File: src/rtl/vga_timing_pkg.sv
// Shared VGA timing definitions for the generator and receiver sides.
// Holds the default 640x480@60 constants (800 x 525 totals) and the
// receiver lock-FSM state type.
package vga_timing_pkg;

    // Horizontal timing, pixel clocks
    localparam int unsigned VgaHSync  = 96;
    localparam int unsigned VgaHBp    = 48;
    localparam int unsigned VgaHAct   = 640;
    localparam int unsigned VgaHFp    = 16;
    localparam int unsigned VgaHTotal = VgaHSync + VgaHBp + VgaHAct + VgaHFp;

    // Vertical timing, lines
    localparam int unsigned VgaVSync  = 2;
    localparam int unsigned VgaVBp    = 33;
    localparam int unsigned VgaVAct   = 480;
    localparam int unsigned VgaVFp    = 10;
    localparam int unsigned VgaVTotal = VgaVSync + VgaVBp + VgaVAct + VgaVFp;

    // Receiver mode-lock state
    typedef enum logic [1:0] {
        StSearch,
        StMeasure,
        StLocked
    } rx_state_e;

endpackage

File: src/rtl/sync_edge_detect.sv
// Brings one asynchronous active-low sync input into the clk_25MHz domain
// and flags its assertion (high-to-low) edge.
//   clk_25MHz   : pixel clock
//   rst_n       : asynchronous active-low reset (all stages reset high = idle)
//   sync_in_n   : raw asynchronous sync, low = asserted
//   sync_n      : synchronized level
//   assert_edge : one-cycle pulse when the synchronized level falls
module sync_edge_detect (
    input  logic clk_25MHz,
    input  logic rst_n,
    input  logic sync_in_n,
    output logic sync_n,
    output logic assert_edge
);

    logic meta_q;
    logic sync_q;
    logic prev_q;

    always_ff @(posedge clk_25MHz or negedge rst_n) begin
        if (!rst_n) begin
            meta_q <= 1'b1;
            sync_q <= 1'b1;
            prev_q <= 1'b1;
        end else begin
            meta_q <= sync_in_n;
            sync_q <= meta_q;
            prev_q <= sync_q;
        end
    end

    assign sync_n      = sync_q;
    assign assert_edge = ~sync_q & prev_q;

endmodule

File: src/rtl/vga_sync_receiver.sv
// VGA sync receiver: measures line length (clocks) and frame length (lines)
// from external hsync/vsync, locks after LOCK_FRAMES consecutive matching
// frames, then reconstructs pixel coordinates and an active-video flag.
//   clk_25MHz, rst_n   : pixel clock, asynchronous active-low reset
//   hsync_n, vsync_n   : asynchronous active-low syncs
//   locked             : mode locked
//   h_total, v_total   : last measured line length / frame length
//   pixel_x, pixel_y   : active-area coordinates, zero outside active video
//   video_on           : active area and locked
//   frame_start        : one-cycle pulse per vsync assertion edge
module vga_sync_receiver
    import vga_timing_pkg::*;
#(
    parameter int unsigned H_SYNC      = VgaHSync,
    parameter int unsigned H_BP        = VgaHBp,
    parameter int unsigned H_ACT       = VgaHAct,
    parameter int unsigned V_SYNC      = VgaVSync,
    parameter int unsigned V_BP        = VgaVBp,
    parameter int unsigned V_ACT       = VgaVAct,
    parameter int unsigned LOCK_FRAMES = 2,
    parameter int unsigned H_TIMEOUT   = 4095,
    parameter int unsigned V_TIMEOUT   = 2047
) (
    input  logic        clk_25MHz,
    input  logic        rst_n,
    input  logic        hsync_n,
    input  logic        vsync_n,
    output logic        locked,
    output logic [15:0] h_total,
    output logic [15:0] v_total,
    output logic [15:0] pixel_x,
    output logic [15:0] pixel_y,
    output logic        video_on,
    output logic        frame_start
);

    localparam logic [15:0] HStart     = 16'(H_SYNC + H_BP);
    localparam logic [15:0] HEnd       = 16'(H_SYNC + H_BP + H_ACT);
    localparam logic [15:0] VStart     = 16'(V_SYNC + V_BP);
    localparam logic [15:0] VEnd       = 16'(V_SYNC + V_BP + V_ACT);
    localparam logic [15:0] HTimeout   = 16'(H_TIMEOUT);
    localparam logic [15:0] VTimeout   = 16'(V_TIMEOUT);
    localparam logic [15:0] LockFrames = 16'(LOCK_FRAMES);

    logic hs_level, vs_level, hs_edge, vs_edge;
    logic unused_levels;

    sync_edge_detect u_hsync (
        .clk_25MHz   (clk_25MHz),
        .rst_n       (rst_n),
        .sync_in_n   (hsync_n),
        .sync_n      (hs_level),
        .assert_edge (hs_edge)
    );

    sync_edge_detect u_vsync (
        .clk_25MHz   (clk_25MHz),
        .rst_n       (rst_n),
        .sync_in_n   (vsync_n),
        .sync_n      (vs_level),
        .assert_edge (vs_edge)
    );

    // Only the edges are used; pulse widths are not measured.
    assign unused_levels = hs_level ^ vs_level;

    rx_state_e   state_q, state_d;
    logic [15:0] h_cnt_q, h_cnt_d, v_cnt_q, v_cnt_d;
    logic [15:0] h_prev_q, h_prev_d, match_cnt_q, match_cnt_d;
    logic [15:0] h_total_q, h_total_d, v_total_q, v_total_d;
    logic        hold_q, hold_d, h_unstable_q, h_unstable_d;

    logic [15:0] line_len, frame_len;
    logic        unstable_now, match, timeout;
    logic        in_h, in_v, video_d;

    assign line_len  = h_cnt_q + 16'd1;
    // A line ending together with the vsync edge still belongs to the old frame.
    assign frame_len    = hs_edge ? v_cnt_q + 16'd1 : v_cnt_q;
    assign unstable_now = h_unstable_q | (hs_edge & (line_len != h_prev_q));
    assign match        = (frame_len == v_total_q) & ~unstable_now;
    assign timeout      = (h_cnt_q == HTimeout) | (v_cnt_q == VTimeout);

    // Line / frame counters
    always_comb begin
        h_cnt_d   = h_cnt_q;
        v_cnt_d   = v_cnt_q;
        hold_d    = hold_q;
        h_total_d = h_total_q;
        if (timeout) begin
            // Park both counters at zero until sync activity resumes.
            h_cnt_d = '0;
            v_cnt_d = '0;
            hold_d  = 1'b1;
        end else begin
            if (hs_edge) begin
                h_cnt_d   = '0;
                h_total_d = line_len;
                v_cnt_d   = v_cnt_q + 16'd1;
            end else if (!hold_q) begin
                h_cnt_d = h_cnt_q + 16'd1;
            end
            if (vs_edge) begin
                v_cnt_d = '0;
            end
            if (hs_edge || vs_edge) begin
                hold_d = 1'b0;
            end
        end
    end

    // Lock FSM and stability tracking
    always_comb begin
        state_d      = state_q;
        h_prev_d     = h_prev_q;
        h_unstable_d = h_unstable_q;
        match_cnt_d  = match_cnt_q;
        v_total_d    = v_total_q;
        if (hs_edge) begin
            h_prev_d     = line_len;
            h_unstable_d = unstable_now;
        end
        if (vs_edge) begin
            h_unstable_d = 1'b0;
        end
        case (state_q)
            StSearch: begin
                v_total_d   = '0;
                h_prev_d    = '0;
                match_cnt_d = '0;
                if (vs_edge) begin
                    state_d = StMeasure;
                end
            end
            StMeasure: begin
                if (vs_edge) begin
                    v_total_d = frame_len;
                    if (match) begin
                        match_cnt_d = match_cnt_q + 16'd1;
                        if (match_cnt_q + 16'd1 >= LockFrames) begin
                            state_d = StLocked;
                        end
                    end else begin
                        match_cnt_d = '0;
                    end
                end
            end
            StLocked: begin
                if (vs_edge) begin
                    v_total_d = frame_len;
                    if (!match) begin
                        state_d     = StMeasure;
                        match_cnt_d = '0;
                    end
                end
            end
            default: state_d = StSearch;
        endcase
        if (timeout) begin
            state_d = StSearch;
        end
    end

    assign in_h    = (h_cnt_q >= HStart) && (h_cnt_q < HEnd);
    assign in_v    = (v_cnt_q >= VStart) && (v_cnt_q < VEnd);
    assign video_d = (state_q == StLocked) && in_h && in_v;

    always_ff @(posedge clk_25MHz or negedge rst_n) begin
        if (!rst_n) begin
            state_q      <= StSearch;
            h_cnt_q      <= '0;
            v_cnt_q      <= '0;
            hold_q       <= 1'b0;
            h_prev_q     <= '0;
            h_unstable_q <= 1'b0;
            match_cnt_q  <= '0;
            h_total_q    <= '0;
            v_total_q    <= '0;
            locked       <= 1'b0;
            video_on     <= 1'b0;
            pixel_x      <= '0;
            pixel_y      <= '0;
            frame_start  <= 1'b0;
        end else begin
            state_q      <= state_d;
            h_cnt_q      <= h_cnt_d;
            v_cnt_q      <= v_cnt_d;
            hold_q       <= hold_d;
            h_prev_q     <= h_prev_d;
            h_unstable_q <= h_unstable_d;
            match_cnt_q  <= match_cnt_d;
            h_total_q    <= h_total_d;
            v_total_q    <= v_total_d;
            locked       <= (state_d == StLocked);
            video_on     <= video_d;
            pixel_x      <= video_d ? h_cnt_q - HStart : 16'd0;
            pixel_y      <= video_d ? v_cnt_q - VStart : 16'd0;
            frame_start  <= vs_edge;
        end
    end

    assign h_total = h_total_q;
    assign v_total = v_total_q;

endmodule

File: config.mk
export PLATFORM = asap7
export DESIGN_NAME = vga_sync_receiver
export DESIGN_NICKNAME = d
export VERILOG_FILES = /design/src/rtl/vga_timing_pkg.sv /design/src/rtl/sync_edge_detect.sv /design/src/rtl/vga_sync_receiver.sv
export SDC_FILE = /design/constraint.sdc
export NUM_CORES = 1
export LEC_CHECK = 0
export BUFFER_PORTS_ARGS = -buffer_cell BUFx2_ASAP7_75t_R
export CAP_MARGIN = 10
export CORE_MARGIN = 2.5
export CORE_UTILIZATION = 25
export CORNER = BC
export CTS_CLUSTER_SIZE = 10
export DETAILED_ROUTE_END_ITERATION = 10
export SETUP_SLACK_MARGIN = 15.0
export SYNTH_ARGS = -nofsm -noshare
export SYNTH_HDL_FRONTEND = slang
export SYNTH_HIERARCHICAL = 1
export SYNTH_MINIMUM_KEEP_SIZE = 0
export SYNTH_SLANG_ARGS = --single-unit
File: constraint.sdc
# times in ps, capacitances in fF
create_clock -name clk_25MHz -period 410 [get_ports clk_25MHz]
set_input_delay 41 -clock clk_25MHz [delete_from_list [all_inputs] [get_ports clk_25MHz]]
set_output_delay 41 -clock clk_25MHz [all_outputs]
set_load 2 [all_outputs]
File: asap7_excerpts/config.mk
# From asap7/config.mk (excerpt)
# A value set with ?= is a default, which the design's own settings replace.
export DONT_USE_CELLS          = *x1p*_ASAP7* *xp*_ASAP7*
export DONT_USE_CELLS          += SDF* ICG*
export MIN_ROUTING_LAYER       ?= M2
export MIN_CLK_ROUTING_LAYER   ?= M4
export MAX_ROUTING_LAYER       ?= M7
File: asap7_excerpts/tech.lef
# From asap7/lef/asap7_tech_1x_201209.lef (excerpt)
LAYER M2
  TYPE ROUTING ;
  DIRECTION HORIZONTAL ;
  WIDTH 0.018 ;
  PITCH 0.045 0.036 ;
END M2
LAYER M3
  TYPE ROUTING ;
  DIRECTION VERTICAL ;
  PITCH 0.036 ;
  WIDTH 0.018 ;
END M3
LAYER M4
  TYPE ROUTING ;
  DIRECTION HORIZONTAL ;
  PITCH 0.048 ;
  WIDTH 0.024 ;
END M4
LAYER M5
  TYPE ROUTING ;
  DIRECTION VERTICAL ;
  PITCH 0.048 ;
  WIDTH 0.024 ;
END M5
LAYER M6
  TYPE ROUTING ;
  DIRECTION HORIZONTAL ;
  PITCH 0.064 ;
  WIDTH 0.032 ;
END M6
LAYER M7
  TYPE ROUTING ;
  DIRECTION VERTICAL ;
  PITCH 0.064 ;
  WIDTH 0.032 ;
  TYPE ROUTING ;
  DIRECTION VERTICAL ;
END M7
# From asap7/lef/asap7sc7p5t_28_R_1x_220121a.lef (excerpt)
SITE asap7sc7p5t
  CLASS CORE ;
  SIZE 0.054 BY 0.270 ;
END asap7sc7p5t
File: asap7_excerpts/setRC.tcl
# From asap7/setRC.tcl (excerpt)
# Resistance in kohm and capacitance in fF, per um of wire. Final timing uses extracted values instead.
set_layer_rc -layer M2 -resistance 4.62311E-02 -capacitance 1.84542E-01
set_layer_rc -layer M3 -resistance 3.63251E-02 -capacitance 1.53955E-01
set_layer_rc -layer M4 -resistance 2.03083E-02 -capacitance 1.89434E-01
set_layer_rc -layer M5 -resistance 1.93005E-02 -capacitance 1.71593E-01
set_layer_rc -layer M6 -resistance 1.18619E-02 -capacitance 1.76146E-01
set_layer_rc -layer M7 -resistance 1.25311E-02 -capacitance 1.47030E-01
set_wire_rc -signal -resistance 3.23151E-02 -capacitance 1.73323E-01
set_wire_rc -clock -resistance 5.13971E-02 -capacitance 1.44549E-01
File: asap7_excerpts/cells.lib
/* An excerpt, not the whole library; the values are those that the flow read. Cells: for some kinds
   of gate, the type with the most total area after synthesis (run 1). It also covers part of the
   worst setup path after layout (run 1). Delay tables are given for some arcs of that path. Where
   several tables fit an arc's edges, the slowest sets its delay; tables that set no delay on this
   path are left out. The other tables are samples, cut to their first index points. All files have
   the units and conditions of the first. Everything else is left out. */
/* asap7/lib/NLDM/asap7sc7p5t_AO_RVT_FF_nldm_211120.lib.gz */
library (asap7sc7p5t_AO_RVT_FF_nldm_211120) {
  delay_model : table_lookup;
  capacitive_load_unit (1,ff);
  leakage_power_unit : "1pW";
  time_unit : "1ps";
  voltage_unit : "1V";
  input_threshold_pct_fall : 50;
  input_threshold_pct_rise : 50;
  nom_temperature : 0;
  nom_voltage : 0.77;
  output_threshold_pct_fall : 50;
  output_threshold_pct_rise : 50;
  slew_lower_threshold_pct_fall : 10;
  slew_lower_threshold_pct_rise : 10;
  slew_upper_threshold_pct_fall : 90;
  slew_upper_threshold_pct_rise : 90;
  operating_conditions (PVT_0P77V_0C) {
    process : 1;
    temperature : 0;
    voltage : 0.77;
  }
  lu_table_template (delay_template_7x7_x1) {
    variable_1 : input_net_transition;
    variable_2 : total_output_net_capacitance;
  }
  cell (AO221x2_ASAP7_75t_R) {
    area : 0.16038;
    pin (Y) {
      direction : output;
      function : "(A1 * A2) + (B1 * B2) + (C)";
      timing () {
        related_pin : "A2";
        timing_sense : positive_unate;
        timing_type : combinational;
        when : "(A1 * !B1 * !B2 * !C)";
        cell_rise (delay_template_7x7_x1) {
          index_1 ("5, 10, 20, 40, 80, 160, 320");
          index_2 ("1.44, 2.88, 5.76, 11.52, 23.04, 46.08, 92.16");
          values ( \
            "23.6979, 26.608, 31.3941, 39.7395, 55.3185, 85.8081, 146.543", \
            "24.6655, 27.5634, 32.3491, 40.7236, 56.3038, 86.8024, 147.527", \
            "26.6359, 29.5339, 34.3122, 42.6713, 58.2406, 88.741, 149.466", \
            "30.2291, 33.1518, 37.9438, 46.3093, 61.8811, 92.3766, 153.094", \
            "36.05, 39.053, 43.9541, 52.3405, 67.8951, 98.3638, 159.122", \
            "44.2038, 47.3776, 52.4152, 60.9785, 76.6462, 107.178, 168.116", \
            "55.5627, 58.9998, 64.2749, 73.0729, 88.9275, 119.627, 180.174" \
          );
        }
      }
    }
    pin (A1) {
      direction : input;
      capacitance : 0.523944;
      rise_capacitance : 0.516695;
      fall_capacitance : 0.523944;
    }
    pin (A2) {
      direction : input;
      capacitance : 0.489429;
      rise_capacitance : 0.487333;
      fall_capacitance : 0.489429;
    }
    pin (B1) {
      direction : input;
      capacitance : 0.570629;
      rise_capacitance : 0.570541;
      fall_capacitance : 0.570629;
    }
    pin (B2) {
      direction : input;
      capacitance : 0.537131;
      rise_capacitance : 0.537131;
      fall_capacitance : 0.532441;
    }
    pin (C) {
      direction : input;
      capacitance : 0.533998;
      rise_capacitance : 0.526702;
      fall_capacitance : 0.533998;
    }
  }
}
/* asap7/lib/NLDM/asap7sc7p5t_INVBUF_RVT_FF_nldm_220122.lib.gz */
library (asap7sc7p5t_INVBUF_RVT_FF_nldm_211120) {
  cell (BUFx2_ASAP7_75t_R) {
    area : 0.0729;
    leakage_power () {
      value : 86.9786;
    }
    pin (Y) {
      direction : output;
      function : "A";
    }
    pin (A) {
      direction : input;
      capacitance : 0.577042;
      rise_capacitance : 0.577042;
      fall_capacitance : 0.576706;
    }
  }
  cell (INVx1_ASAP7_75t_R) {
    area : 0.04374;
    leakage_power () {
      value : 32.6162;
    }
    pin (Y) {
      direction : output;
      function : "!A";
    }
    pin (A) {
      direction : input;
      capacitance : 0.683716;
      rise_capacitance : 0.683678;
      fall_capacitance : 0.683716;
    }
  }
}
/* asap7/lib/NLDM/asap7sc7p5t_OA_RVT_FF_nldm_211120.lib.gz */
library (asap7sc7p5t_OA_RVT_FF_nldm_211120) {
  lu_table_template (delay_template_7x7_x1) {
    variable_1 : input_net_transition;
    variable_2 : total_output_net_capacitance;
  }
  cell (OAI21x1_ASAP7_75t_R) {
    area : 0.11664;
    pin (Y) {
      direction : output;
      function : "(!A1 * !A2) + (!B)";
      timing () {
        related_pin : "B";
        timing_sense : negative_unate;
        timing_type : combinational;
        when : "(!A1 * A2)";
        cell_fall (delay_template_7x7_x1) {
          index_1 ("5, 10, 20, 40, 80, 160, 320");
          index_2 ("0.72, 1.44, 2.88, 5.76, 11.52, 23.04, 46.08");
          values ( \
            "6.41503, 7.94793, 10.8912, 16.7177, 28.2227, 51.147, 97.0031", \
            "7.78411, 9.36725, 12.2977, 18.1639, 29.6751, 52.5956, 98.4508", \
            "9.66994, 11.7389, 15.2334, 21.1872, 32.652, 55.5896, 101.466", \
            "12.1052, 14.8063, 19.3571, 26.8192, 38.8282, 61.7045, 107.501", \
            "15.1958, 18.5703, 24.6103, 34.2527, 49.8587, 74.4561, 119.809", \
            "19.0765, 23.6156, 31.3625, 44.044, 64.2325, 95.8091, 145.462", \
            "23.9002, 29.6323, 39.6863, 56.1053, 82.5741, 124.173, 187.561" \
          );
        }
      }
    }
    pin (A1) {
      direction : input;
      capacitance : 1.23921;
      rise_capacitance : 1.23921;
      fall_capacitance : 1.22492;
    }
    pin (A2) {
      direction : input;
      capacitance : 1.07892;
      rise_capacitance : 1.07761;
      fall_capacitance : 1.07892;
    }
    pin (B) {
      direction : input;
      capacitance : 1.37889;
      rise_capacitance : 1.37827;
      fall_capacitance : 1.37889;
    }
  }
  cell (OAI22x1_ASAP7_75t_R) {
    area : 0.1458;
    leakage_power () {
      value : 120.078;
    }
    pin (Y) {
      direction : output;
      function : "(!A1 * !A2) + (!B1 * !B2)";
    }
    pin (A1) {
      direction : input;
      capacitance : 1.19764;
      rise_capacitance : 1.18129;
      fall_capacitance : 1.19764;
    }
    pin (A2) {
      direction : input;
      capacitance : 1.33519;
      rise_capacitance : 1.33519;
      fall_capacitance : 1.33423;
    }
    pin (B1) {
      direction : input;
      capacitance : 1.10439;
      rise_capacitance : 1.10301;
      fall_capacitance : 1.10439;
    }
    pin (B2) {
      direction : input;
      capacitance : 1.24926;
      rise_capacitance : 1.24926;
      fall_capacitance : 1.23281;
    }
  }
}
/* asap7/lib/NLDM/asap7sc7p5t_SIMPLE_RVT_FF_nldm_211120.lib.gz */
library (asap7sc7p5t_SIMPLE_RVT_FF_nldm_250407) {
  power_lut_template (power_template_7x7) {
    variable_1 : input_transition_time;
    variable_2 : total_output_net_capacitance;
  }
  cell (XNOR2x2_ASAP7_75t_R) {
    area : 0.16038;
    cell_leakage_power : 154.365;
    leakage_power () {
      value : 154.365;
    }
    pin (Y) {
      direction : output;
      function : "(A * B) + (!A * !B)";
      internal_power () {
        related_pin : "B";
        rise_power (power_template_7x7) {
          index_1 ("5, 10, 20");
          index_2 ("1.44, 2.88");
          values ( \
            "1.28126, 1.30148", \
            "1.26902, 1.28803", \
            "1.2616, 1.28099" \
          );
        }
      }
    }
    pin (A) {
      direction : input;
      capacitance : 1.08224;
      rise_capacitance : 1.07583;
      fall_capacitance : 1.08224;
    }
    pin (B) {
      direction : input;
      capacitance : 1.01434;
      rise_capacitance : 1.01434;
      fall_capacitance : 0.918217;
    }
  }
}
/* asap7/lib/NLDM/asap7sc7p5t_SEQ_RVT_FF_nldm_220123.lib */
library (asap7sc7p5t_SEQ_RVT_FF_nldm_220123) {
  lu_table_template (delay_template_7x7) {
    variable_1 : input_net_transition;
    variable_2 : total_output_net_capacitance;
  }
  power_lut_template (passive_power_template_7x1) {
    variable_1 : input_transition_time;
  }
  cell (DFFASRHQNx1_ASAP7_75t_R) {
    area : 0.37908;
    leakage_power () {
      value : 190.671;
    }
    pin (QN) {
      direction : output;
      function : "IQN";
      timing () {
        related_pin : "CLK";
        timing_sense : non_unate;
        timing_type : rising_edge;
        cell_fall (delay_template_7x7) {
          index_1 ("5, 10, 20, 40, 80, 160, 320");
          index_2 ("0.72, 1.44, 2.88, 5.76, 11.52, 23.04, 46.08");
          values ( \
            "36.5224, 40.4407, 46.7566, 56.3899, 71.9257, 99.6584, 153.253", \
            "38.0546, 41.9779, 48.2945, 57.9249, 73.4601, 101.169, 154.744", \
            "40.8568, 44.7739, 51.0991, 60.73, 76.2625, 103.966, 157.508", \
            "45.0069, 48.9207, 55.2367, 64.8754, 80.4174, 108.155, 161.747", \
            "50.5199, 54.4289, 60.7485, 70.3828, 85.9414, 113.695, 167.257", \
            "57.7569, 61.6462, 67.9493, 77.5765, 93.1119, 120.851, 174.49", \
            "66.8251, 70.6945, 76.9778, 86.5942, 102.135, 129.85, 183.41" \
          );
        }
      }
    }
    pin (CLK) {
      direction : input;
      capacitance : 0.503152;
      rise_capacitance : 0.503152;
      fall_capacitance : 0.502958;
      internal_power () {
        when : "(!D * !RESETN * !SETN * !QN)";
        rise_power (passive_power_template_7x1) {
          index_1 ("5, 10, 20");
          values ( \
            "0.3345, 0.32966, 0.324972" \
          );
        }
      }
    }
    pin (D) {
      direction : input;
      capacitance : 0.623429;
      rise_capacitance : 0.623429;
      fall_capacitance : 0.620511;
    }
    pin (RESETN) {
      direction : input;
      capacitance : 0.802909;
      rise_capacitance : 0.802909;
      fall_capacitance : 0.800303;
    }
    pin (SETN) {
      direction : input;
      capacitance : 1.16446;
      rise_capacitance : 1.16211;
      fall_capacitance : 1.16446;
    }
    ff (IQN,IQNN) {
      clear : "!SETN";
      clocked_on : "CLK";
      next_state : "!D";
      preset : "!RESETN";
    }
  }
}
Word-level counts from Yosys, hierarchy flattened
Index checks and enable logic that the tools add are counted.
- flip-flop bits (word level): 141
- bits of input ports: 4
- output and inout bits: 67
- word-level logic and storage cells: 96
- add/subtract/negate cells: 5
- $lt $le $gt $ge: 5
- equal/unequal tests: 12
- multiplexer cells: 29
- bitwise gates (word level): 10
- reduce and logical (&&, ||, !) cells: 15
- operators with widths (operator ; count):
    16-bit two-way mux ; 15
    16-bit by 1-bit adder with 16-bit output, second input constant ; 3
    16-bit one-hot mux with 3 select lines ; 1
    16-bit by 10-bit < comparator with 1-bit output, second input constant ; 2
    16-bit one-hot mux with 2 select lines ; 1
    16-bit by 11-bit == test with 1-bit output, second input constant ; 1
    16-bit by 12-bit == test with 1-bit output, second input constant ; 1
    16-bit == test ; 1
    16-bit by 2-bit >= comparator with 1-bit output, second input constant ; 1
    16-bit by 6-bit >= comparator with 1-bit output, second input constant ; 1
    16-bit by 8-bit >= comparator with 1-bit output, second input constant ; 1
    16-bit != test ; 1
    16-bit by 6-bit subtractor with 16-bit output, second input constant ; 1
    16-bit by 8-bit subtractor with 16-bit output, second input constant ; 1
    2-bit two-way mux ; 7
    2-bit nonzero test ; 4
    2-bit != test, second input constant ; 3
    2-bit one-hot mux with 3 select lines ; 1
    1-bit AND ; 4
    2-bit == test, second input constant ; 2
    1-bit logical AND ; 4
    1-bit two-way mux ; 4
    1-bit inverter ; 4
    2-bit AND reduction ; 2
    9 further kinds ; 10

Logic depth before layout (Yosys ltp)
Gate-level depths: netlist (run 1).
- depth after elaboration: 11
- gate-level depth with buffers: 13
- mapped depth without buffers: 11

By module
Netlist (run 1), hierarchy kept.
- by module, submodules not included (module ; instances ; cells each ; area each (um^2) ; seq. area each (um^2)):
    vga_sync_receiver ; 1 ; 727 ; 105.384 ; 45.869
    sync_edge_detect ; 2 ; 7 ; 1.458 ; 1.137

Worst setup path before layout (run 1)
OpenSTA, ideal clock, no wires.
- path kind: reg-to-reg
- from: reg v_cnt_q[1]
- to: reg match_cnt_q[8]
- library setup time: 14.8 ps
- arrival time: 329.7 ps
- path slack: 65.5 ps
- cell stages (with the launch flop): 13
- buffers on the path: 3
- period minus slack after synthesis: 344.5 ps
- cell sequence: DFFASRHQNx1 BUFx6f OR5x1 BUFx6f OR5x1 XNOR2x2 XNOR2x2 AND5x1 AND4x2 OAI21x1 OAI21x1 BUFx6f AO221x2
- word-level cells in the longest chain between the ends: 7
- elaborated cells between the ends (all ways): 9
- those cells by class: 1 x add/sub; 2 x eq/ne; 4 x mux; 1 x bitwise; 1 x reduce/logical
- ends and longest elaborated chain (what ; line ; text):
    from (decl) ; vga_sync_receiver.sv:68 ; logic [15:0] h_cnt_q, h_cnt_d, v_cnt_q, v_cnt_d;
    from (signal assigned) ; vga_sync_receiver.sv:187 ; v_cnt_q <= v_cnt_d;
    16-bit by 1-bit adder with 16-bit output ; vga_sync_receiver.sv:79 ; assign frame_len = hs_edge ? v_cnt_q + 16'd1 : v_cnt_q;
    16-bit two-way mux (*) ; -- ;
    16-bit == test (*) ; vga_sync_receiver.sv:81 ; assign match = (frame_len == v_total_q) & ~unstable_now;
    1-bit AND (*) ; vga_sync_receiver.sv:81 ;
    16-bit two-way mux ; vga_sync_receiver.sv:138 ; if (match) begin
    16-bit two-way mux ; vga_sync_receiver.sv:136 ; if (vs_edge) begin
    16-bit one-hot mux with 3 select lines ; vga_sync_receiver.sv:126 ; case (state_q)
    to (signal assigned) ; vga_sync_receiver.sv:191 ; match_cnt_q <= match_cnt_d;
    to (decl) ; vga_sync_receiver.sv:69 ; logic [15:0] h_prev_q, h_prev_d, match_cnt_q, match_cnt_d;
Mark *: on every way between the ends. The rest lies on a longest branch, timed or not. The select of a mux whose other input is x is not followed.
A chain may end at the register's enable or synchronous reset.

Worst setup path after layout (run 1)
- from: reg v_cnt_q[2]
- to: reg match_cnt_q[6]
The elaborated chain is that of the path after synthesis.

Cells and area after synthesis (run 1), for the excerpt's cell types
- instances and area (cell type ; count ; area of all instances (um^2)):
    DFFASRHQNx1 ; 127 ; 48.143
    XNOR2x2 ; 37 ; 5.934
    OAI22x1 ; 34 ; 4.957
    INVx1 ; 103 ; 4.505
    BUFx2 ; 49 ; 3.572
    OAI21x1 ; 15 ; 1.750
    AO221x2 ; 8 ; 1.283
    types not in the excerpt (40) ; 368 ; 38.156
    total ; 741 ; 108.300

Slew, load and delay along the final worst setup path (run 1)
Extracted parasitics: loads include the wires, and delays are computed at the effective capacitance, not at the whole load.
- path kind: reg-to-reg
- clock arrival at the launching flip-flop: 63.7 ps
- arcs (cell type ; arc ; edges ; wire delay to the input (ps) ; input slew (ps) ; load capacitance (fF) ; arc delay (ps) ; arrival at the output (ps)):
    DFFASRHQNx1 ; CLK -> QN ; rise -> fall ; 0.0 ; 13.4 ; 5.06 ; 56.3 ; 120.1
    OR5x1 ; D -> Y ; fall -> fall ; 0.4 ; 39.2 ; 10.04 ; 62.7 ; 183.2
    OR5x1 ; C -> Y ; fall -> fall ; 2.3 ; 62.1 ; 1.00 ; 39.7 ; 225.2
    XNOR2x2 ; B -> Y ; fall -> rise ; 0.1 ; 13.7 ; 3.89 ; 26.2 ; 251.6
    XNOR2x2 ; B -> Y ; rise -> rise ; 0.2 ; 16.7 ; 0.63 ; 22.2 ; 274.0
    AND5x1 ; D -> Y ; rise -> rise ; 0.0 ; 6.9 ; 1.23 ; 30.6 ; 304.7
    AND4x2 ; B -> Y ; rise -> rise ; 0.2 ; 14.9 ; 3.48 ; 31.1 ; 336.0
    OAI21x1 ; B -> Y ; rise -> fall ; 0.7 ; 18.9 ; 5.65 ; 20.4 ; 357.1
    OAI21x1 ; A2 -> Y ; fall -> rise ; 0.6 ; 31.6 ; 11.76 ; 41.1 ; 398.8
    AO221x2 ; A2 -> Y ; rise -> rise ; 2.8 ; 77.5 ; 0.75 ; 34.2 ; 435.9
- arrival time: 436.0 ps
- required time: 457.7 ps
- path slack: 21.7 ps

==> results of run 1 <==
[critical path, cell delays in order, from the launching register on]
cell and delay, ps:
DFFASRHQNx1 56, OR5x1 63, OR5x1 40, XNOR2x2 26
XNOR2x2 22, AND5x1 31, AND4x2 31, OAI21x1 20
OAI21x1 41, AO221x2 34
[timing repair]
item,in CTS,in global routing
endpoints found under the setup margin,0,11
setup buffers,0,0
hold buffers,6,1
hold endpoints to repair,2,7
[kinds of logic after synthesis]
| family | count (synthesis) | share of synthesized area [%] |
|---|---|---|
| simple gates | 233 | 20.54 |
| xor+xnor | 53 | 7.876 |
| compound gates | 158 | 17.86 |
| other cells | 4 | 0.1616 |
| flops | 127 | 44.45 |
| buf+inv | 166 | 9.101 |
[routing by layer]
metal  vias to the layer above  global-route usage [%]
M1                        2746                       -
M2                        4262                   10.32
M3                         407                   8.324
M4                          66                   1.203
M5                           0                   1.442
M6                           0                       0
M7                           -                       0
[path summary, 6_finish.rpt]
check	startpoint	endpoint	slack, ps
worst max-delay path	v_cnt_q[2]	match_cnt_q[6]	22
worst min-delay path	rst_n	h_cnt_q[1]	3
worst max register to register	v_cnt_q[2]	match_cnt_q[6]	22
worst min register to register	u_vsync/meta_q	u_vsync/sync_n	31
max in group asynchronous	rst_n	match_cnt_q[6]	303
min in group clk_25MHz	vsync_n	u_vsync/meta_q	13
[final cells by class]
type	instances	area, um^2	share of cell area [%]
clock buffer	24	4.943	3.932
tap	152	4.432	3.526
clock inverter	8	0.7436	0.5915
timing repair buffer	85	6.517	5.184
multi-input combinational	444	50.13	39.87
inverter	105	4.680	3.723
tie	140	6.124	4.871
sequential	127	48.14	38.30
[power by group through the flow]
stage	clock network, mW	registers, mW	logic, mW
after floorplan	0	0.352	0.307
after global placement	0	0.361	0.336
after detailed placement	0	0.361	0.337
after CTS	0.568	0.355	0.339
after global routing	0.585	0.357	0.355
final	0.563	0.355	0.339
[cells in the final DEF (no fill, tap or decap), types with 15 or more instances in the layout]
cell type,synthesis,routed
DFFASRHQNx1,127,127
TIEHIx1,3,127
INVx1,103,103
BUFx2,49,63
NOR2x1,38,38
XNOR2x2,37,37
AND2x2,35,35
AO21x1,35,35
OAI22x1,34,34
AND3x1,33,33
OR3x1,23,23
BUFx3,1,22
NAND2x1,19,19
OA21x2,19,19
AND4x1,18,18
BUFx10,0,16
OAI21x1,15,15
[state kept, by name, summed over array words and instances (netlist names), 9 cells and up]
register     flops
pixel_y          9
v_cnt_q         16
v_total         16
h_total         16
h_cnt_q         16
h_prev_q        16
match_cnt_q     16
pixel_x         10
[metrics by stage]
step | hold WS [ps] | total power [mW] | setup WS, ps | util (%)
floorplan | 15.21 | 0.6598 | 65.47 | -
global placement | 30.96 | 0.6967 | 32.38 | 28.09
detailed placement | 31.28 | 0.6981 | 28.86 | 28.09
CTS | 1.587 | 1.263 | 25.09 | 29.53
global route | 5.319 | 1.297 | 15.70 | 29.54
finish | 3.169 | 1.256 | 21.73 | 29.54
==> impl_metrics.ini, run 1 <==
[detailed_routing]
vias = 7481
drc = 0
drtAntennaViolNets = 0
drtIter0Drc = 218
wl_m3_um = 1163
wl_m4_um = 200
routed.top_layer = M5
drt-m2-wl_um = 989
wire_per_inst_um = 2.240
vias_per_cell = 6.895
wirelength_um = 2430
drt_first_pass_iters = 4

[yosys]
ys_async_sr_fraction_pct = 100.0
ys_ff_latch = 127
yosysTopAreaCell = DFFASRHQNx1
synth_cell_type_count = 47
yosysTopAreaCellShare_pct = 44.45
avgSynthCellArea_um2 = 0.1462
synth_cells = 741
ys.flop_type = DFFASRHQNx1
yosysSeqAreaShare_pct = 44.45
ys_warn_count = 34
synthesis.area_um2 = 108.3
ys_top_cells_by_count = 127 x DFFASRHQNx1, 103 x INVx1, 49 x BUFx2
synth_area_leaders = DFFASRHQNx1 44%, XNOR2x2 5.5%, OAI22x1 4.6%, INVx1 4.2%, BUFx2 3.3%
yosysMostFrequentCell = DFFASRHQNx1

[global_route]
grt_pass1_wl_um = 3767
grt_pass1_vias = 6682
grt_max_degree = 59
grt_overflow = 0
gr-usage-all-layers_pct = 4.361

[die]
initial_core_util_pct = 25.45
core_um2 = 425.5
io_pins = 71
die_h_um = 25.81
die_area_um2 = 666.3
num_rows = 76
die_x_um = 25.81

[timing]
final.setup.tns_ps = 0
fin_crit_sh_pct = 94.70
hold_viol = 0
tightest_slew_ps = 191.8
timing.final.crit_period_ps = 388.3
skew_ps = 4.701
finalSetupViolations = 0
rsz0062_at_grt = false
slew_headroom_pct = 40.05
slew_violations = 0
fmax_ghz = 2.576

[critical_path]
critPathLaunchType = register
critPathRequiredTime_ps = 458
crit_type = reg2reg
arrival_ps = 436
crit_fanout = 14
end_kind = register
reg2reg_depth = 9

[clock_network]
cts_buffer_depth = 2
cts-resized-gates = 0
cts.reportedPaths.clkPinSlew_ps = 13
cts_buffers = 17
root_buffer = BUFx4
cts_tree = done
clkSinkCount = 127
cts_max_level = 4
clk_latency_ps = 64

[power_and_ir_drop]
power_leakage_nw = 63.60
irDropWorstVdd_mv = 2.829
p_clk_share_pct = 44.8
combPwrFrac_pct = 27.0
power_density_nw_per_um2 = 9992
switching_share_pct = 34.56
p_int_uw = 821.9
power_switching_uw = 434.1
pwr-share-seq_pct = 28.2

[job]
cap_violations = 0

[layout]
final_nets = 924
syn2layout_area_growth_pct = 16.07
n_antenna_cell = 0
drive_gt1_share_pct = 29.69
final.fill_count = 1919
final_area_um2 = 125.7
layoutNonFillerInstCount = 1085

[placement]
place.gp.congestion = 0.5458
place_inst = 1046
dpl-instance-area_um2 = 119.5
post-dp-hpwl_um = 1783
port_buffers = 57

[status]
status = complete, no violations

[hold_path]
hp-class = in2async
No activity file was read; power rests on OpenSTA's default activity.
==> inputs of run 2 (changes only) <==
--- a/config.mk
+++ b/config.mk
@@ -8,7 +8,7 @@
 export BUFFER_PORTS_ARGS = -buffer_cell BUFx2_ASAP7_75t_R
 export CAP_MARGIN = 10
 export CORE_MARGIN = 2.5
-export CORE_UTILIZATION = 25
+export CORE_UTILIZATION = 30
 export CORNER = BC
 export CTS_CLUSTER_SIZE = 10
 export DETAILED_ROUTE_END_ITERATION = 10
==> impl_metrics.ini, run 2 (synthesized netlist as in run 1, its figures left out) <==
[status]
status = complete, no violations

[timing]
whs_ps = 7.406
fmax_ghz = 2.593
hold_viol = 0
rsz0062_at_grt = false
timing.final.crit_period_ps = 385.6
slew_headroom_pct = 34.42
skew_ps = 4.226
finalSetupViolations = 0
fin_crit_sh_pct = 94.06
final.setup.tns_ps = 0
tightest_slew_ps = 209.9
slew_violations = 0

[clock_network]
cts_max_level = 4
root_buffer = BUFx4
clkSinkCount = 127
cts_setup_buffers = 0
cts_buffers = 17
cts.reportedPaths.clkPinSlew_ps = 11
cts_buffer_depth = 2
cts_tree = done
cts-resized-gates = 0
clk_latency_ps = 63

[global_route]
grt_pass1_wl_um = 3665
grt_max_degree = 54
grt_overflow = 0
grt_pass1_vias = 6654
gr-usage-all-layers_pct = 4.842

[critical_path]
end_kind = register
arrival_ps = 433
crit_type = reg2reg
crit_fanout = 14
r2r_end = match_cnt_q[1]
r2r_slack_ps = 24
startpoint = v_cnt_q[2]
critPathLaunchType = register
r2r-start = v_cnt_q[2]
reg2reg_depth = 9
critPathRequiredTime_ps = 458

[power_and_ir_drop]
power_mw = 1.218
irDropWorstVdd_mv = 3.102
power_leakage_nw = 63.06
power_density_nw_per_um2 = 9748

[detailed_routing]
wire_per_inst_um = 2.182
drtIter0Drc = 212
drc = 0
routed.top_layer = M5
vias_per_cell = 6.858
wl_m4_um = 200
drtAntennaViolNets = 0
vias = 7345
wl_m3_um = 1124
wirelength_um = 2337
drt-m2-wl_um = 938
drt_first_pass_iters = 4

[layout]
final.fill_count = 1672
layout_common_cells = 127 x DFFASRHQNx1, 127 x TIEHIx1, 103 x INVx1
final_nets = 924
syn2layout_area_growth_pct = 15.33
multi_input_area_um2 = 50.13
n_antenna_cell = 0
drive_gt1_share_pct = 29.69
regArea_um2 = 48.14

[die]
die_x_um = 24
initial_core_util_pct = 30.67
io_pins = 71
num_rows = 69
die_area_um2 = 576.0
die_h_um = 24
core_um2 = 353.1

[placement]
post-dp-hpwl_um = 1741
place.gp.congestion = 0.5518
port_buffers = 57

[hold_path]
hp-class = in2async

[job]
cap_violations = 0
[run 2: cell type report]
class | instances | share of cell area (%)
Clock buffer | 22 | 3.537
Clock inverter | 10 | 0.7120
Inverter | 105 | 3.747
Multi-Input combinational cell | 444 | 40.13
Sequential cell | 127 | 38.54
Tap cell | 138 | 3.222
Tie cell | 140 | 4.903
Timing Repair Buffer | 85 | 5.206
[run 2: stage by stage]
stage	area (um^2)	instances	worst slack, ps	utilization, %
4_1_cts	124.8	1070	26.81	35.35
3_3_place_gp	119.0	1031	32.84	33.70
2_1_floorplan	114.2	877	65.47	-
3_5_place_dp	119.0	1031	30.89	33.70
5_1_grt	124.9	1071	16.52	35.37
6_report	124.9	1071	24.35	35.37
[run 2: metal layers]
layer	track usage (%)	up-vias
M1	-	2747
M2	11.26	4177
M3	9.285	359
M4	1.559	62
M5	1.501	0
M6	0	0
M7	0	-
[run 2: worst max path at each step]
| stage | end | slack [ps] | cells past startpoint |
|---|---|---|---|
| 2_1_floorplan | match_cnt_q[8] | 65 | 12 |
| 3_3_place_gp | match_cnt_q[1] | 33 | 9 |
| 4_1_cts | match_cnt_q[15] | 27 | 9 |
| 6_report | match_cnt_q[1] | 24 | 9 |
| 5_1_grt | match_cnt_q[12] | 17 | 9 |
| 3_5_place_dp | match_cnt_q[1] | 31 | 9 |
[run 2: critical path, stage by stage, from the launching register on]
cell and delay (ps):
DFFASRHQNx1 56, OR5x1 62, OR5x1 40, XNOR2x2 26, XNOR2x2 22, AND5x1 30, AND4x2 31, OAI21x1 21
OAI21x1 43, AO221x2 34
[run 2: report_power, final]
part           leakage (nW)  internal [mW]  switching, mW  total [mW]
combinational          45.2          0.145          0.193       0.338
sequential             13.0          0.325         0.0293       0.355
clock                  4.87          0.316          0.209       0.525
[run 2: repair_timing]
action	CTS	global route
endpoints found under the hold margin	12	1
hold buffers	7	1
setup endpoints to repair	0	0
==> inputs of run 3 (changes only) <==
--- a/config.mk
+++ b/config.mk
@@ -12,6 +12,7 @@
 export CORNER = BC
 export CTS_CLUSTER_SIZE = 10
 export DETAILED_ROUTE_END_ITERATION = 10
+export REMOVE_ABC_BUFFERS = 1
 export SETUP_SLACK_MARGIN = 15.0
 export SYNTH_ARGS = -nofsm -noshare
 export SYNTH_HDL_FRONTEND = slang
==> constraint.sdc (replaced) <==
# times in ps, capacitances in fF
create_clock -name clk_25MHz -period 385 [get_ports clk_25MHz]
set_input_delay 38.5 -clock clk_25MHz [delete_from_list [all_inputs] [get_ports clk_25MHz]]
set_output_delay 38.5 -clock clk_25MHz [all_outputs]
set_load 2 [all_outputs]
==> impl_metrics.ini, run 3 (synthesized netlist as in run 1, its figures left out) <==
[status]
status = complete, no violations

[layout]
final_nets = 935
drive_gt1_share_pct = 30.61
final_area_um2 = 126.2
post-route-util_pct = 35.75
layoutNonFillerInstCount = 1082
n_antenna_cell = 0
syn2layout_area_growth_pct = 16.57
layout_common_cells = 127 x DFFASRHQNx1, 127 x TIEHIx1, 103 x INVx1
final.fill_count = 1691

[critical_path]
critPathRequiredTime_ps = 432
startpoint = v_cnt_q[3]
end_kind = register
arrival_ps = 409
critPathLaunchType = register
crit_fanout = 13
reg2reg_depth = 9
r2r_slack_ps = 23
crit_type = reg2reg
r2r-start = v_cnt_q[3]
r2r_end = match_cnt_q[4]

[timing]
final.setup.tns_ps = 0
rsz0062_at_grt = false
slew_headroom_pct = 45.57
tightest_slew_ps = 174.2
fmax_ghz = 2.760
slew_violations = 0
finalSetupViolations = 0
layout_setup_ws_ps = 22.62
fin_crit_sh_pct = 94.12
hold_viol = 0
skew_ps = 4.296
whs_ps = 6.011
timing.final.crit_period_ps = 362.4

[die]
initial_core_util_pct = 30.67
die_h_um = 24
num_rows = 69
io_pins = 71
die_area_um2 = 576.0
die_x_um = 24
core_um2 = 353.1

[global_route]
grt_pass1_wl_um = 3661
grt_pass1_vias = 6594
grt_overflow = 0
gr-usage-all-layers_pct = 4.915
grt_max_degree = 51

[clock_network]
clk_latency_ps = 63
root_buffer = BUFx4
cts_max_level = 4
cts_tree = done
cts_buffers = 17
cts_buffer_depth = 2
clkSinkCount = 127
cts.reportedPaths.clkPinSlew_ps = 11

[hold_path]
hp-class = in2async

[detailed_routing]
drtAntennaViolNets = 0
drt_first_pass_iters = 4
wirelength_um = 2376
drc = 0
vias_per_cell = 6.874
vias = 7438
wire_per_inst_um = 2.196
drtIter0Drc = 160
wl_m4_um = 192
wl_m3_um = 1138
drt-m2-wl_um = 996

[placement]
dpl-instance-area_um2 = 119.7
port_buffers = 57
post-dp-hpwl_um = 1755
place_inst = 1038
place.gp.congestion = 0.5545
post-place-ws_ps = 4.330

[power_and_ir_drop]
power_switching_uw = 452.2
power_mw = 1.330
pwr-share-seq_pct = 28.4
p_int_uw = 878.2
combPwrFrac_pct = 27.6
power_leakage_nw = 64.98
switching_share_pct = 33.99
p_clk_share_pct = 44.1
irDropWorstVdd_mv = 3.506
power_density_nw_per_um2 = 10540

[job]
cap_violations = 0
[run 3: cell types whose count changed in the layout (fill, tap and decap cells not counted), sizes merged]
cell  change
BUF      +15
INV       -4
[run 3: final cells by class]
cell class / instances / area [um^2] / share of cell area, %
clock buffers: 26 / 5.074 / 4.019
clock inverters: 6 / 0.4957 / 0.3927
inverters: 105 / 4.680 / 3.707
multi-input cells: 444 / 50.14 / 39.72
flip-flops and latches: 127 / 48.14 / 38.13
well taps: 138 / 4.024 / 3.187
tie cells: 140 / 6.124 / 4.850
repair buffers: 96 / 7.567 / 5.994
[run 3: worst max-delay path by stage]
stage | to | cells past startpoint | slack [ps]
after floorplan | match_cnt_q[10] | 11 | 20
after global placement | match_cnt_q[1] | 9 | 6
after detailed placement | match_cnt_q[12] | 9 | 4
after CTS | match_cnt_q[4] | 9 | 20
after global routing | match_cnt_q[4] | 9 | 18
final | match_cnt_q[4] | 9 | 23
[run 3: per-layer routing]
metal / global-route usage [%] / part of all wire, % / vias to the layer above
M1: - / - / 2769
M2: 11.52 / 42 / 4225
M3: 9.477 / 48 / 389
M4: 1.764 / 8.1 / 55
M5: 1.166 / 2.0 / 0
M6: 0 / 0 / 0
M7: 0 / 0 / -
[run 3: critical path: stages, from the launching register on]
cell,delay [ps]
DFFASRHQNx1,53
OR5x2,57
OR5x1,37
XNOR2x2,26
XNOR2x2,22
AND5x1,30
AND4x2,31
OA211x2,35
AND5x1,32
AO221x2,17
[run 3: what timing repair did]
action                     CTS  global route
setup endpoints to repair   14             1
setup buffers                1             2
hold buffers                 9             0
hold endpoints to repair    24             0
resized for setup            1             0
pin swaps                    1             0
cloned                       0             0
[run 3: power groups by stage]
stage                     combinational [mW]  clock [mW]  sequential, mW
after floorplan                        0.275           0           0.393
after global placement                 0.359           0           0.384
after detailed placement               0.360           0           0.385
after CTS                              0.367       0.593           0.378
after global routing                   0.385       0.609           0.379
final                                  0.367       0.586           0.377
